File: config.mk
export PLATFORM = ihp-sg13g2
export DESIGN_NAME = epsilon_arbiter
export DESIGN_NICKNAME = d
export VERILOG_FILES = /design/src/rtl/epsilon_arbiter.sv
export SDC_FILE = /design/constraint.sdc
export NUM_CORES = 1
export LEC_CHECK = 0
export BUFFER_PORTS_ARGS = -buffer_cell sg13g2_buf_2
export CAP_MARGIN = 30
export CORE_MARGIN = 20
export CORE_UTILIZATION = 40
export CTS_CLUSTER_DIAMETER = 200
export CTS_CLUSTER_SIZE = 4
export DETAILED_ROUTE_END_ITERATION = 12
export MAX_ROUTING_LAYER = Metal4
export PLACE_DENSITY_LB_ADDON = 0.1
export SLEW_MARGIN = 25
export SYNTH_ARGS = -nofsm -noshare
export SYNTH_HDL_FRONTEND = slang
export SYNTH_SLANG_ARGS = --single-unit
File: constraint.sdc
create_clock -name clk -period 0.8 [get_ports clk]
set_input_delay 0.16 -clock clk [delete_from_list [all_inputs] [get_ports clk]]
set_output_delay 0.16 -clock clk [all_outputs]
set_load 0.02 [all_outputs]
File: src/rtl/epsilon_arbiter.sv
// epsilon_arbiter
//   Shares one epsilon datapath stage between requesters A and B. Samples are
//   accepted over valid/ready handshakes, at most one per cycle, alternating
//   round-robin. Each issue is tagged and the returning stage result is routed
//   to the originating requester. The block also owns the stage reset and keeps
//   the stage in reset long enough to drain in-flight data.
//
//   state | meaning
//   HOLD  | stage held in reset, drain counter running, no accepts
//   RUN   | stage live, requesters may be accepted
//
// Ports
//   clk, reset             clock, async active-low reset
//   a_valid/a_data/a_ready requester A handshake
//   b_valid/b_data/b_ready requester B handshake
//   d_out                  registered sample to the stage
//   e_in                   stage result
//   stage_reset            registered, active-high stage reset
//   ya_valid/ya_data       registered result for A (no backpressure)
//   yb_valid/yb_data       registered result for B (no backpressure)
module epsilon_arbiter #(
  parameter int WIDTH   = 20,
  parameter int LATENCY = 1
) (
  input  logic                    clk,
  input  logic                    reset,
  input  logic                    a_valid,
  input  logic signed [WIDTH-1:0] a_data,
  output logic                    a_ready,
  input  logic                    b_valid,
  input  logic signed [WIDTH-1:0] b_data,
  output logic                    b_ready,
  output logic signed [WIDTH-1:0] d_out,
  input  logic signed [WIDTH-1:0] e_in,
  output logic                    stage_reset,
  output logic                    ya_valid,
  output logic signed [WIDTH-1:0] ya_data,
  output logic                    yb_valid,
  output logic signed [WIDTH-1:0] yb_data
);

  localparam int CW = $clog2(LATENCY + 2);
  localparam logic [CW-1:0] CNT_INIT = CW'(LATENCY + 1);

  typedef enum logic {HOLD, RUN} state_t;
  typedef enum logic [1:0] {TAG_NONE, TAG_A, TAG_B} tag_t;

  state_t          state, state_nxt;
  logic [CW-1:0]   cnt, cnt_nxt;
  logic            ptr;              // 0: A has priority, 1: B has priority
  tag_t            tag_in;
  tag_t            pipe [LATENCY+1];
  logic            acc_a, acc_b;

  always_comb begin
    state_nxt = state;
    cnt_nxt   = cnt;
    a_ready   = 1'b0;
    b_ready   = 1'b0;
    unique case (state)
      HOLD: begin
        if (cnt == '0) state_nxt = RUN;
        else           cnt_nxt   = cnt - CW'(1);
      end
      RUN: begin
        // Ties resolve to the pointer; a lone requester always wins.
        a_ready = (ptr == 1'b0) | ~b_valid;
        b_ready = (ptr == 1'b1) | ~a_valid;
      end
      default: state_nxt = HOLD;
    endcase
  end

  assign acc_a = a_valid & a_ready;
  assign acc_b = b_valid & b_ready;

  always_comb begin
    tag_in = TAG_NONE;
    if (acc_a)      tag_in = TAG_A;
    else if (acc_b) tag_in = TAG_B;
  end

  always_ff @(posedge clk or negedge reset) begin
    if (!reset) begin
      state       <= HOLD;
      cnt         <= CNT_INIT;
      stage_reset <= 1'b1;
      ptr         <= 1'b0;
      d_out       <= '0;
      ya_valid    <= 1'b0;
      ya_data     <= '0;
      yb_valid    <= 1'b0;
      yb_data     <= '0;
      for (int i = 0; i <= LATENCY; i++) pipe[i] <= TAG_NONE;
    end else begin
      state       <= state_nxt;
      cnt         <= cnt_nxt;
      stage_reset <= (state_nxt == HOLD);
      if (acc_a) begin
        d_out <= a_data;
        ptr   <= 1'b1;
      end else if (acc_b) begin
        d_out <= b_data;
        ptr   <= 1'b0;
      end
      // Tag reaches the head on the edge the stage result is on e_in.
      pipe[0] <= tag_in;
      for (int i = 1; i <= LATENCY; i++) pipe[i] <= pipe[i-1];
      ya_valid <= (pipe[LATENCY] == TAG_A);
      yb_valid <= (pipe[LATENCY] == TAG_B);
      if (pipe[LATENCY] == TAG_A) ya_data <= e_in;
      if (pipe[LATENCY] == TAG_B) yb_data <= e_in;
    end
  end

endmodule

==> results of run 1 <==
==> power by group through the flow <==
stage,clock network (W),logic (W),registers (W)
detailed placement,0,0.00173,0.00570
CTS,0.00258,0.00223,0.00579
global placement,0,0.00172,0.00568
floorplan,0,0.000542,0.00599
finish,0.00252,0.00284,0.00591
global route,0.00272,0.00300,0.00595
==> cells by family after synthesis <==
family,share of synthesized area
DFF,0.634
AOI/OAI and AO/OA,0.118
buffers and inverters,0.0678
muxes,0.132
and+or+nand+nor,0.0480
==> registers in the layout, indices dropped and copies added, names as in the netlist <==
name	cells
d_out	20
ya_data	20
yb_data	20
pipe	4
cnt	2
ptr	1
stage_reset	1
state	1
ya_valid	1
yb_valid	1
==> worst min-delay path, stage by stage <==
cell     delay (ns)
buf_2          0.06
o21ai_1        0.04
a22oi_1        0.05
==> path summary, 6_finish.rpt <==
path,depth (start not counted),slack (ns),end
setup / recovery,4,-0.20,b_ready
hold / removal,3,0.01,d_out[3]
setup reg to reg,8,-0.18,d_out[3]
hold reg to reg,0,0.19,pipe[1]
max in group asynchronous,3,0.50,ya_data[15]
min in group asynchronous,1,0.08,d_out[8]
==> cell usage after synthesis <==
master and instances:
a21o_1 1, a21oi_1 20, a21oi_2 1, a22oi_1 21
and2_1 22, buf_1 3, buf_2 10, buf_4 2
buf_8 4, dfrbpq_1 71, inv_1 25, mux2_1 40
nand2_1 1, nand2_2 1, nand2b_1 1, nor2_1 2
nor2b_2 1, nor3_1 1, o21ai_1 23
==> repair_timing <==
action,CTS,global route
setup buffers,19,37
gates resized for setup,87,83
hold buffers,8,7
endpoints found under the hold margin,8,8
setup endpoints to repair,51,91
pin swaps,13,8
==> per-layer routing <==
| layer | vias to the layer above | track usage | share of wire |
|---|---|---|---|
| Metal3 | 26 | 0.115 | 0.41 |
| Metal1 | 1423 | - | - |
| Metal4 | 0 | 0 | 0.0086 |
| Metal5 | - | - | 0 |
| Metal2 | 1199 | 0.191 | 0.58 |
==> stage by stage <==
stage	worst slack, ns	hold WS, ns	instances	utilization	total power [W]
finish	-0.204	0.0104	508	0.721	0.0113
global route	-0.263	0.00171	508	0.721	0.0117
CTS	-0.228	0.000697	465	0.645	0.0106
detailed placement	-0.215	0.184	412	0.541	0.00742
global placement	-0.0418	0.185	411	0.541	0.00740
floorplan	0.0402	0.184	250	-	0.00653
==> final cells by class <==
cell class / count / area [µm²] / share of cell area
timing repair buffer: 251 / 3670 / 0.385
sequential: 71 / 3590 / 0.376
multi-input combinational: 135 / 1700 / 0.178
clock buffer: 17 / 392 / 0.0411
inverter: 25 / 140 / 0.0146
clock inverter: 9 / 49.0 / 0.00514
==> summary.txt, run 1 <==
Place
  • Hpwl dp: 9680 µm
  • Number of buffers added on ports: 128
  • Placer Congestion: 0.666
  • Placement Cell Area: 7160 µm²

Power and ir drop
  • Pint: 0.00897 W
  • Leakage: 348 nW
  • Clock power share: 0.224
  • Comb power frac: 0.252
  • Sequential share of power: 0.525
  • Pwr dens: 1180 nW/µm²
  • Worst VDD drop: 10,200 µV
  • Switching portion of total power: 0.204
  • P_sw: 0.00230 W

Floorplan
  • Die Wd: 157 µm
  • Tap cells: 0
  • Full die area: 24,700 µm²
  • Die H: 157 µm
  • Initial Util: 0.415
  • Cell Rows: 30
  • Core ar.: 13,200 µm²
  • IO Pins: 129

Global routing
  • Remaining Overflow, GRT: 0
  • Vias in the first global route: 2,722
  • Pin count of the biggest net entering global routing: 17
  • Global-route wire length before repair: 19,700 µm
  • Total track usage: 0.103
  • Initial antenna violation count: 0

Logic synthesis
  • Avg Cell Area, Syn: 21.9 µm²
  • Area share of the largest cell type after synthesis: 0.634
  • Synthesis Warnings: 1
  • Syn nets: 314
  • Register area share after synthesis: 0.634
  • Mapped cell area: 5480 µm²
  • Largest cells by area after synthesis: dfrbpq_1, mux2_1, a22oi_1, o21ai_1, and2_1
  • Unique masters post-synth: 19
  • Synth area leader: dfrbpq_1
  • FF+latch count, synth: 71
  • Cells after Synth: 250

Min path
  • Worst hold start: b_data[3]
  • Hold Crit Class: primary input to flip-flop

STA
  • Rel. slew slack: 0.922
  • Final setup margin: -0.204 ns
  • Final Hold Fails: 0
  • Final setup fails: 25
  • Max-fanout violation count: 1
  • Max Fclk: 996 MHz
  • Min Tclk post-route: 1.00 ns
  • RSZ-0062 raised after global routing: yes
  • Final period utilization: 1.25
  • Final TNS setup: -3.53 ns
  • Worst-margin pin slew: 0.196 ns
  • Max Slew Vio Count: 0
  • Clk_skew: 0.00332 ns

Cells and area
  • NumNets Final: 565
  • Share of layout cells above drive strength 1: 0.541
  • Commonest cells after routing, fill and taps aside: buf_8, buf_2, dfrbpq_2
  • # fillers: 558
  • Commonest non-fill, non-tap cell in the layout: buf_8
  • Area Growth Syn to Fin: 73.9%
  • Final Cell Area: 9540 µm²
  • Antenna fix cells: 0

Clocking
  • H-tree depth: 4
  • Clock-pin slew on the worst setup and hold paths: 0.03 ns
  • TritonCTS clock tree: done
  • CTS Sinks: 71
  • Maximum clock path buffer count: 2
  • CTS root buf: buf_4
  • Clock Latency Late Sink: 0.33 ns
  • CTS Buf Count: 17

Route
  • DRT Metal2 WL: 8460 µm
  • Via density: 5.21
  • Metal4 wire length: 124 µm
  • Drt first pass iters: 4
  • Drc violations: 0
  • Metal3 Routed Length: 5910 µm
  • Routed Antenna Nets: 0
  • Avg WL per Cell: 28.5 µm
  • Vias: 2,648
  • Final Routed Wirelength: 14,500 µm
  • DR iter-0 viols: 120

Setup path
  • Worst path slowest cell: dfrbpq_2
  • CP max FO: 3
  • Worst EP arrival: 0.84 ns
  • Critical Path Source: ptr
  • CP Capture Type: primary output
  • Worst Setup Path Type: flip-flop to primary output
  • Max stage delay on crit path: 0.20 ns
  • Critical R2R Launch: state
  • Required time of the worst setup path: 0.64 ns
  • CP startpoint kind: flip-flop
  • CP bufs+invs: 3
  • CP delay by family, top: buffers and inverters
  • Crit path cell chain: buf_2 > inv_2 > a21oi_2 > buf_8

Run status
  • Status: finished with violations
  • Failing checks: fanout limit, setup timing

Job
  • Max-cap violations: 0
No activity file was read; power rests on OpenSTA's default activity.
==> inputs of run 2 (changes only) <==
==> constraint.sdc (replaced) <==
create_clock -name clk -period 1.1 [get_ports clk]
set_input_delay 0.11 -clock clk [delete_from_list [all_inputs] [get_ports clk]]
set_output_delay 0.11 -clock clk [all_outputs]
set_load 0.02 [all_outputs]
==> run 2 against run 1 <==
Net effect: the run ends with fanout limit unresolved; clock-buffer cell count is the same; critical path depth is the same; largest cell class is now registers; first-iteration DRC count shrank 13%; clock power shrank 27%; setup slack gained 0.29 ns; combinational power shrank 55%; utilization shrank 12 points; global-route usage shrank 0.76 points.
==> summary.txt, run 2 (same netlist as run 1, synthesis figures left out) <==
Clocking
  • TritonCTS clock tree: done
  • Maximum clock path buffer count: 2 (unchanged)
  • CTS Buf Count: 17 (unchanged)
  • CTS root buf: buf_4
  • Clock-pin slew on the worst setup and hold paths: 0.03 ns (about the same)
  • Clock Latency Late Sink: 0.33 ns (about the same)
  • CTS Sinks: 71 (unchanged)
  • H-tree depth: 4 (unchanged)
  • Post-CTS Setup Inserts: 0 (-19)

Route
  • Drt first pass iters: 4 (unchanged)
  • Final Routed Wirelength: 12,300 µm (-15%)
  • Routed Antenna Nets: 0 (unchanged)
  • Via density: 5.33 (+2.3%)
  • DR iter-0 viols: 104 (-13%)
  • Drc violations: 0 (unchanged)
  • Avg WL per Cell: 26.6 µm (-6.9%)
  • Vias: 2,474 (-6.6%)

Setup path
  • Max stage delay on crit path: 0.19 ns (about the same)
  • CP startpoint kind: flip-flop
  • CP max FO: 8 (+5)
  • CP Capture Type: primary output
  • Crit path cell chain: and2_2 > buf_8 > nor2_1 > buf_2
  • CP delay by family, top: buffers and inverters
  • Worst EP arrival: 0.91 ns (+0.07 ns)
  • CP bufs+invs: 2 (-1)
  • Worst path slowest cell: dfrbpq_1
  • Worst Setup Path Type: flip-flop to primary output
  • Required time of the worst setup path: 0.99 ns (+0.35 ns)

Global routing
  • Global-route wire length before repair: 18,300 µm (-7.4%)
  • Vias in the first global route: 2,760 (+1.4%)
  • Initial antenna violation count: 0 (unchanged)
  • Total track usage: 0.0953 (-0.00763)
  • Remaining Overflow, GRT: 0 (unchanged)
  • Pin count of the biggest net entering global routing: 17 (unchanged)

Run status
  • Failing checks: fanout limit
  • Status: finished with violations

STA
  • Worst hold slack: 0.0558 ns (+0.0454 ns)
  • RSZ-0062 raised after global routing: no
  • Final period utilization: 0.924
  • Final setup fails: 0 (-100%)
  • Max Slew Vio Count: 0 (unchanged)
  • Rel. slew slack: 0.902 (-0.0196)
  • Max Fclk: 984 MHz
  • Clk_skew: 0.00312 ns (-0.000204 ns)
  • Max-fanout violation count: 1 (unchanged)
  • Final Hold Fails: 0 (unchanged)
  • Worst-margin pin slew: 0.245 ns (+0.0492 ns)
  • Min Tclk post-route: 1.02 ns

Floorplan
  • Initial Util: 0.415 (unchanged)
  • IO Pins: 129 (unchanged)
  • Tap cells: 0 (unchanged)
  • Full die area: 24,700 µm² (unchanged)
  • Die Wd: 157 µm (unchanged)
  • Die H: 157 µm (unchanged)
  • Cell Rows: 30 (unchanged)
  • Core ar.: 13,200 µm² (unchanged)

Cells and area
  • Commonest cells after routing, fill and taps aside: buf_2, dfrbpq_1, dlygate4sd3_1
  • Commonest non-fill, non-tap cell in the layout: buf_2
  • Area Growth Syn to Fin: 44.2%
  • # fillers: 681 (+22%)
  • Antenna fix cells: 0 (unchanged)
  • NumNets Final: 521 (-7.8%)
  • Post-route insts no fill: 464 (-8.7%)
  • Regs by FF count: d_out (20), ya_data (20), yb_data (20)
  • Share of layout cells above drive strength 1: 0.356 (-0.186)

Power and ir drop
  • Post-layout power: 0.00720 W (-36%)
  • Worst VDD drop: 8980 µV (-12%)
  • Leakage: 399 nW (+15%)
  • Pwr dens: 910 nW/µm² (-23%)

Place
  • Hpwl dp: 9440 µm (-2.5%)
  • Placer Congestion: 0.675 (+1.3%)
  • Placed insts: 396 (-3.9%)
  • Number of buffers added on ports: 128 (unchanged)

Job
  • Max-cap violations: 0 (unchanged)

Min path
  • Hold Crit Class: primary input to flip-flop
[run 2: cell count changes in the layout (fill, tap and decap cells not counted), moves of 2 or more]
cell / change
buf_8: -87
dfrbpq_1: +59
dfrbpq_2: -59
buf_2: +53
buf_1: -33
dlygate4sd3_1: +27
a21oi_1: +9
a21oi_2: -9
buf_4: -3
inv_1: +2
inv_2: -2
[run 2: stage by stage]
stage	TNS [ns]	utilization	setup slack (ns)	cell area [µm²]
finish	0	0.598	0.0840	7910
global route	0	0.598	0.00825	7910
CTS	-0.00837	0.597	-0.00837	7890
detailed placement	0	0.511	0.201	6760
global placement	0	0.511	0.220	6760
floorplan	0	-	0.366	5480
[run 2: path summary, 6_finish.rpt]
path	start	slack (ns)	end	depth (start not counted)
setup / recovery	ptr	0.08	a_ready	4
hold / removal	a_data[3]	0.06	d_out[3]	4
setup reg to reg	ptr	0.18	d_out[6]	4
hold reg to reg	pipe[3]	0.19	pipe[1]	0
max in group asynchronous	reset	0.34	pipe[3]	4
min in group asynchronous	reset	0.36	d_out[5]	2
[run 2: what timing repair did]
item,CTS,global route
setup endpoints to repair,2,2
hold endpoints to repair,64,0
pin swaps,0,1
hold buffers,42,0
resized for setup,2,4
[run 2: per-layer routing]
layer / routed length (µm) / up-vias / global-route usage / share of wire
Metal1: - / 1336 / - / -
Metal2: 6370 / 1114 / 0.169 / 0.52
Metal3: 5790 / 24 / 0.112 / 0.47
Metal4: 170 / 0 / 0 / 0.014
Metal5: 0 / - / - / 0
[run 2: tightest hold or removal path, delay by kind of cell]
kind | cells | cell delay (ns)
simple gates | 1 | 0.07
compound gates | 2 | 0.12
buf+inv | 1 | 0.06
[run 2: final cells by class]
cell class / count / area, µm² / area share
Sequential cell: 71 / 3480 / 0.440
Timing Repair Buffer: 207 / 2210 / 0.279
Multi-Input combinational cell: 135 / 1640 / 0.208
Clock buffer: 17 / 392 / 0.0496
Inverter: 25 / 136 / 0.0172
Clock inverter: 9 / 49.0 / 0.00619
[run 2: power breakdown]
group	switching (W)	internal, W
registers	0.000132	0.00397
logic	0.000628	0.000639
clock network	0.000709	0.00112
==> inputs of run 3 (changes only) <==
PLACE_DENSITY = 0.68   (was default)
PLACE_DENSITY_LB_ADDON = default   (was 0.1)
==> run 3 against run 2 <==
Net effect: the flow still finishes with violations (fanout limit); final cell count unchanged; highest routed layer unchanged; die area unchanged; non-clock buffer count unchanged; wire length up 5.2%; hold slack worse by 0.014 ns; clock-buffer cell count unchanged.
==> summary.txt, run 3 (same netlist as run 1, synthesis figures left out) <==
Route
  • Routed Antenna Nets: 0 (unchanged)
  • Via density: 5.51 (+3.4%)
  • Avg WL per Cell: 28.0 µm (+5.2%)
  • Drc violations: 0 (unchanged)
  • DR iter-0 viols: 69 (-34%)
  • Drt first pass iters: 4 (unchanged)
  • Vias: 2,557 (+3.4%)
  • Final Routed Wirelength: 13,000 µm (+5.2%)

Place
  • Placer Congestion: 0.744 (+10%)
  • Setup slack at placement: 0.177 ns (-0.0232 ns)
  • Hpwl dp: 9730 µm (+3.1%)
  • Number of buffers added on ports: 128 (unchanged)
  • Placed insts: 397 (+0.25%)

Setup path
  • CP max FO: 7 (-1)
  • RR Endpoint: yb_data[3]
  • CP Capture Type: primary output
  • CP startpoint kind: flip-flop
  • Worst R2R Setup Slack: 0.19 ns (about the same)
  • Required time of the worst setup path: 0.99 ns (about the same)
  • Worst EP arrival: 0.90 ns (about the same)
  • Critical R2R Launch: pipe[0]
  • Worst Setup Path Type: flip-flop to primary output
  • Critical Path Source: state
  • Worst path slowest cell: dfrbpq_2
  • R2R cell count: 4 (unchanged)
  • Crit path cell chain: inv_1 > a21oi_1 > buf_2
  • Max stage delay on crit path: 0.23 ns (+0.04 ns)
  • Critical path endpoint: b_ready

STA
  • Max-fanout violation count: 1 (unchanged)
  • Clk_skew: 0.00249 ns (-0.000635 ns)
  • Final period utilization: 0.914 (-0.00919)
  • Final setup margin: 0.0941 ns (+0.0101 ns)
  • Worst-margin pin slew: 0.234 ns (-0.0111 ns)
  • RSZ-0062 raised after global routing: no
  • Final Hold Fails: 0 (unchanged)
  • Final setup fails: 0 (unchanged)
  • Max Slew Vio Count: 0 (unchanged)
  • Max Fclk: 994 MHz (+1.0%)
  • Rel. slew slack: 0.907 (+0.00442)
  • Worst hold slack: 0.0422 ns (-0.0135 ns)
  • Final TNS setup: 0 ns (unchanged)
  • Min Tclk post-route: 1.01 ns (-0.0101 ns)

Clocking
  • CTS root buf: buf_4
  • Post-CTS Setup Inserts: 0 (unchanged)
  • CTS Sinks: 71 (unchanged)
  • H-tree depth: 4 (unchanged)
  • Clock Latency Late Sink: 0.33 ns (about the same)
  • TritonCTS clock tree: done
  • Clock-pin slew on the worst setup and hold paths: 0.03 ns (about the same)
  • Maximum clock path buffer count: 2 (unchanged)
  • CTS Buf Count: 17 (unchanged)

Floorplan
  • Core ar.: 13,200 µm² (unchanged)
  • Die H: 157 µm (unchanged)
  • IO Pins: 129 (unchanged)
  • Full die area: 24,700 µm² (unchanged)
  • Die Wd: 157 µm (unchanged)
  • Initial Util: 0.415 (unchanged)
  • Tap cells: 0 (unchanged)
  • Cell Rows: 30 (unchanged)

Cells and area
  • Area Growth Syn to Fin: 43.0%
  • Antenna fix cells: 0 (unchanged)
  • NumNets Final: 521 (unchanged)
  • Post-route insts no fill: 464 (unchanged)
  • Commonest cells after routing, fill and taps aside: buf_2, dfrbpq_1, dlygate4sd3_1
  • Share of layout cells above drive strength 1: 0.343 (-0.0129)
  • # fillers: 649 (-4.7%)
  • Commonest non-fill, non-tap cell in the layout: buf_2
  • Regs by FF count: d_out (20), ya_data (20), yb_data (20)

Global routing
  • Global-route wire length before repair: 19,200 µm (+5.1%)
  • Total track usage: 0.0992 (+0.00393)
  • Pin count of the biggest net entering global routing: 17 (unchanged)
  • Remaining Overflow, GRT: 0 (unchanged)
  • Vias in the first global route: 2,769 (+0.33%)
  • Initial antenna violation count: 0 (unchanged)

Power and ir drop
  • Leakage: 409 nW (+2.5%)
  • Worst VDD drop: 11,500 µV (+28%)
  • Pwr dens: 917 nW/µm² (+0.77%)

Min path
  • Hold Crit Class: primary input to asynchronous set/reset pin

Job
  • Max-cap violations: 0 (unchanged)

Run status
  • Status: finished with violations
  • Failing checks: fanout limit
==> run 3: routing by layer <==
metal / track usage / share of wire / vias to the layer above / wire [µm]
Metal5: - / 0 / - / 0
Metal4: 0.000940 / 0.014 / 0 / 176
Metal3: 0.125 / 0.50 / 33 / 6520
Metal2: 0.163 / 0.48 / 1189 / 6280
Metal1: - / - / 1335 / -
==> run 3: worst min path at each step <==
stage | end | startpoint
6_report | d_out[5] | reset
5_1_grt | pipe[2] | a_valid
4_1_cts | pipe[2] | a_valid
3_5_place_dp | pipe[1] | pipe[3]
3_3_place_gp | pipe[1] | pipe[3]
2_1_floorplan | pipe[0] | pipe[2]
==> run 3: layout make-up <==
cell class	instances	area (µm²)	share of cell area
Clock buffer	17	392	0.0500
Multi-Input combinational cell	135	1630	0.208
Clock inverter	9	49.0	0.00625
Inverter	25	136	0.0174
Timing Repair Buffer	207	2150	0.274
Sequential cell	71	3480	0.444
==> run 3: where the power goes <==
part / total, W / switching [W] / internal, W
registers: 0.00412 / 0.000147 / 0.00397
clock network: 0.00182 / 0.000698 / 0.00112
logic: 0.00126 / 0.000637 / 0.000621
==> run 3: stage by stage <==
stage	util	total power (W)	instance area [µm²]
2_1_floorplan	-	0.00475	5480
3_3_place_gp	0.508	0.00530	6720
3_5_place_dp	0.509	0.00532	6730
4_1_cts	0.593	0.00725	7840
5_1_grt	0.593	0.00748	7840
6_report	0.593	0.00719	7840
==> run 3: repair_timing <==
item / CTS / global route
hold buffers: 41 / 0
endpoints found under the hold margin: 60 / 0
gates resized for setup: 0 / 1
setup endpoints to repair: 0 / 1
==> run 3: critical path: cells and delay by family, from the launching register on <==
kind	cells	cell delay (ns)
flip-flops	1	0.23
buffers and inverters	2	0.21
AO/OA/AOI/OAI	1	0.12
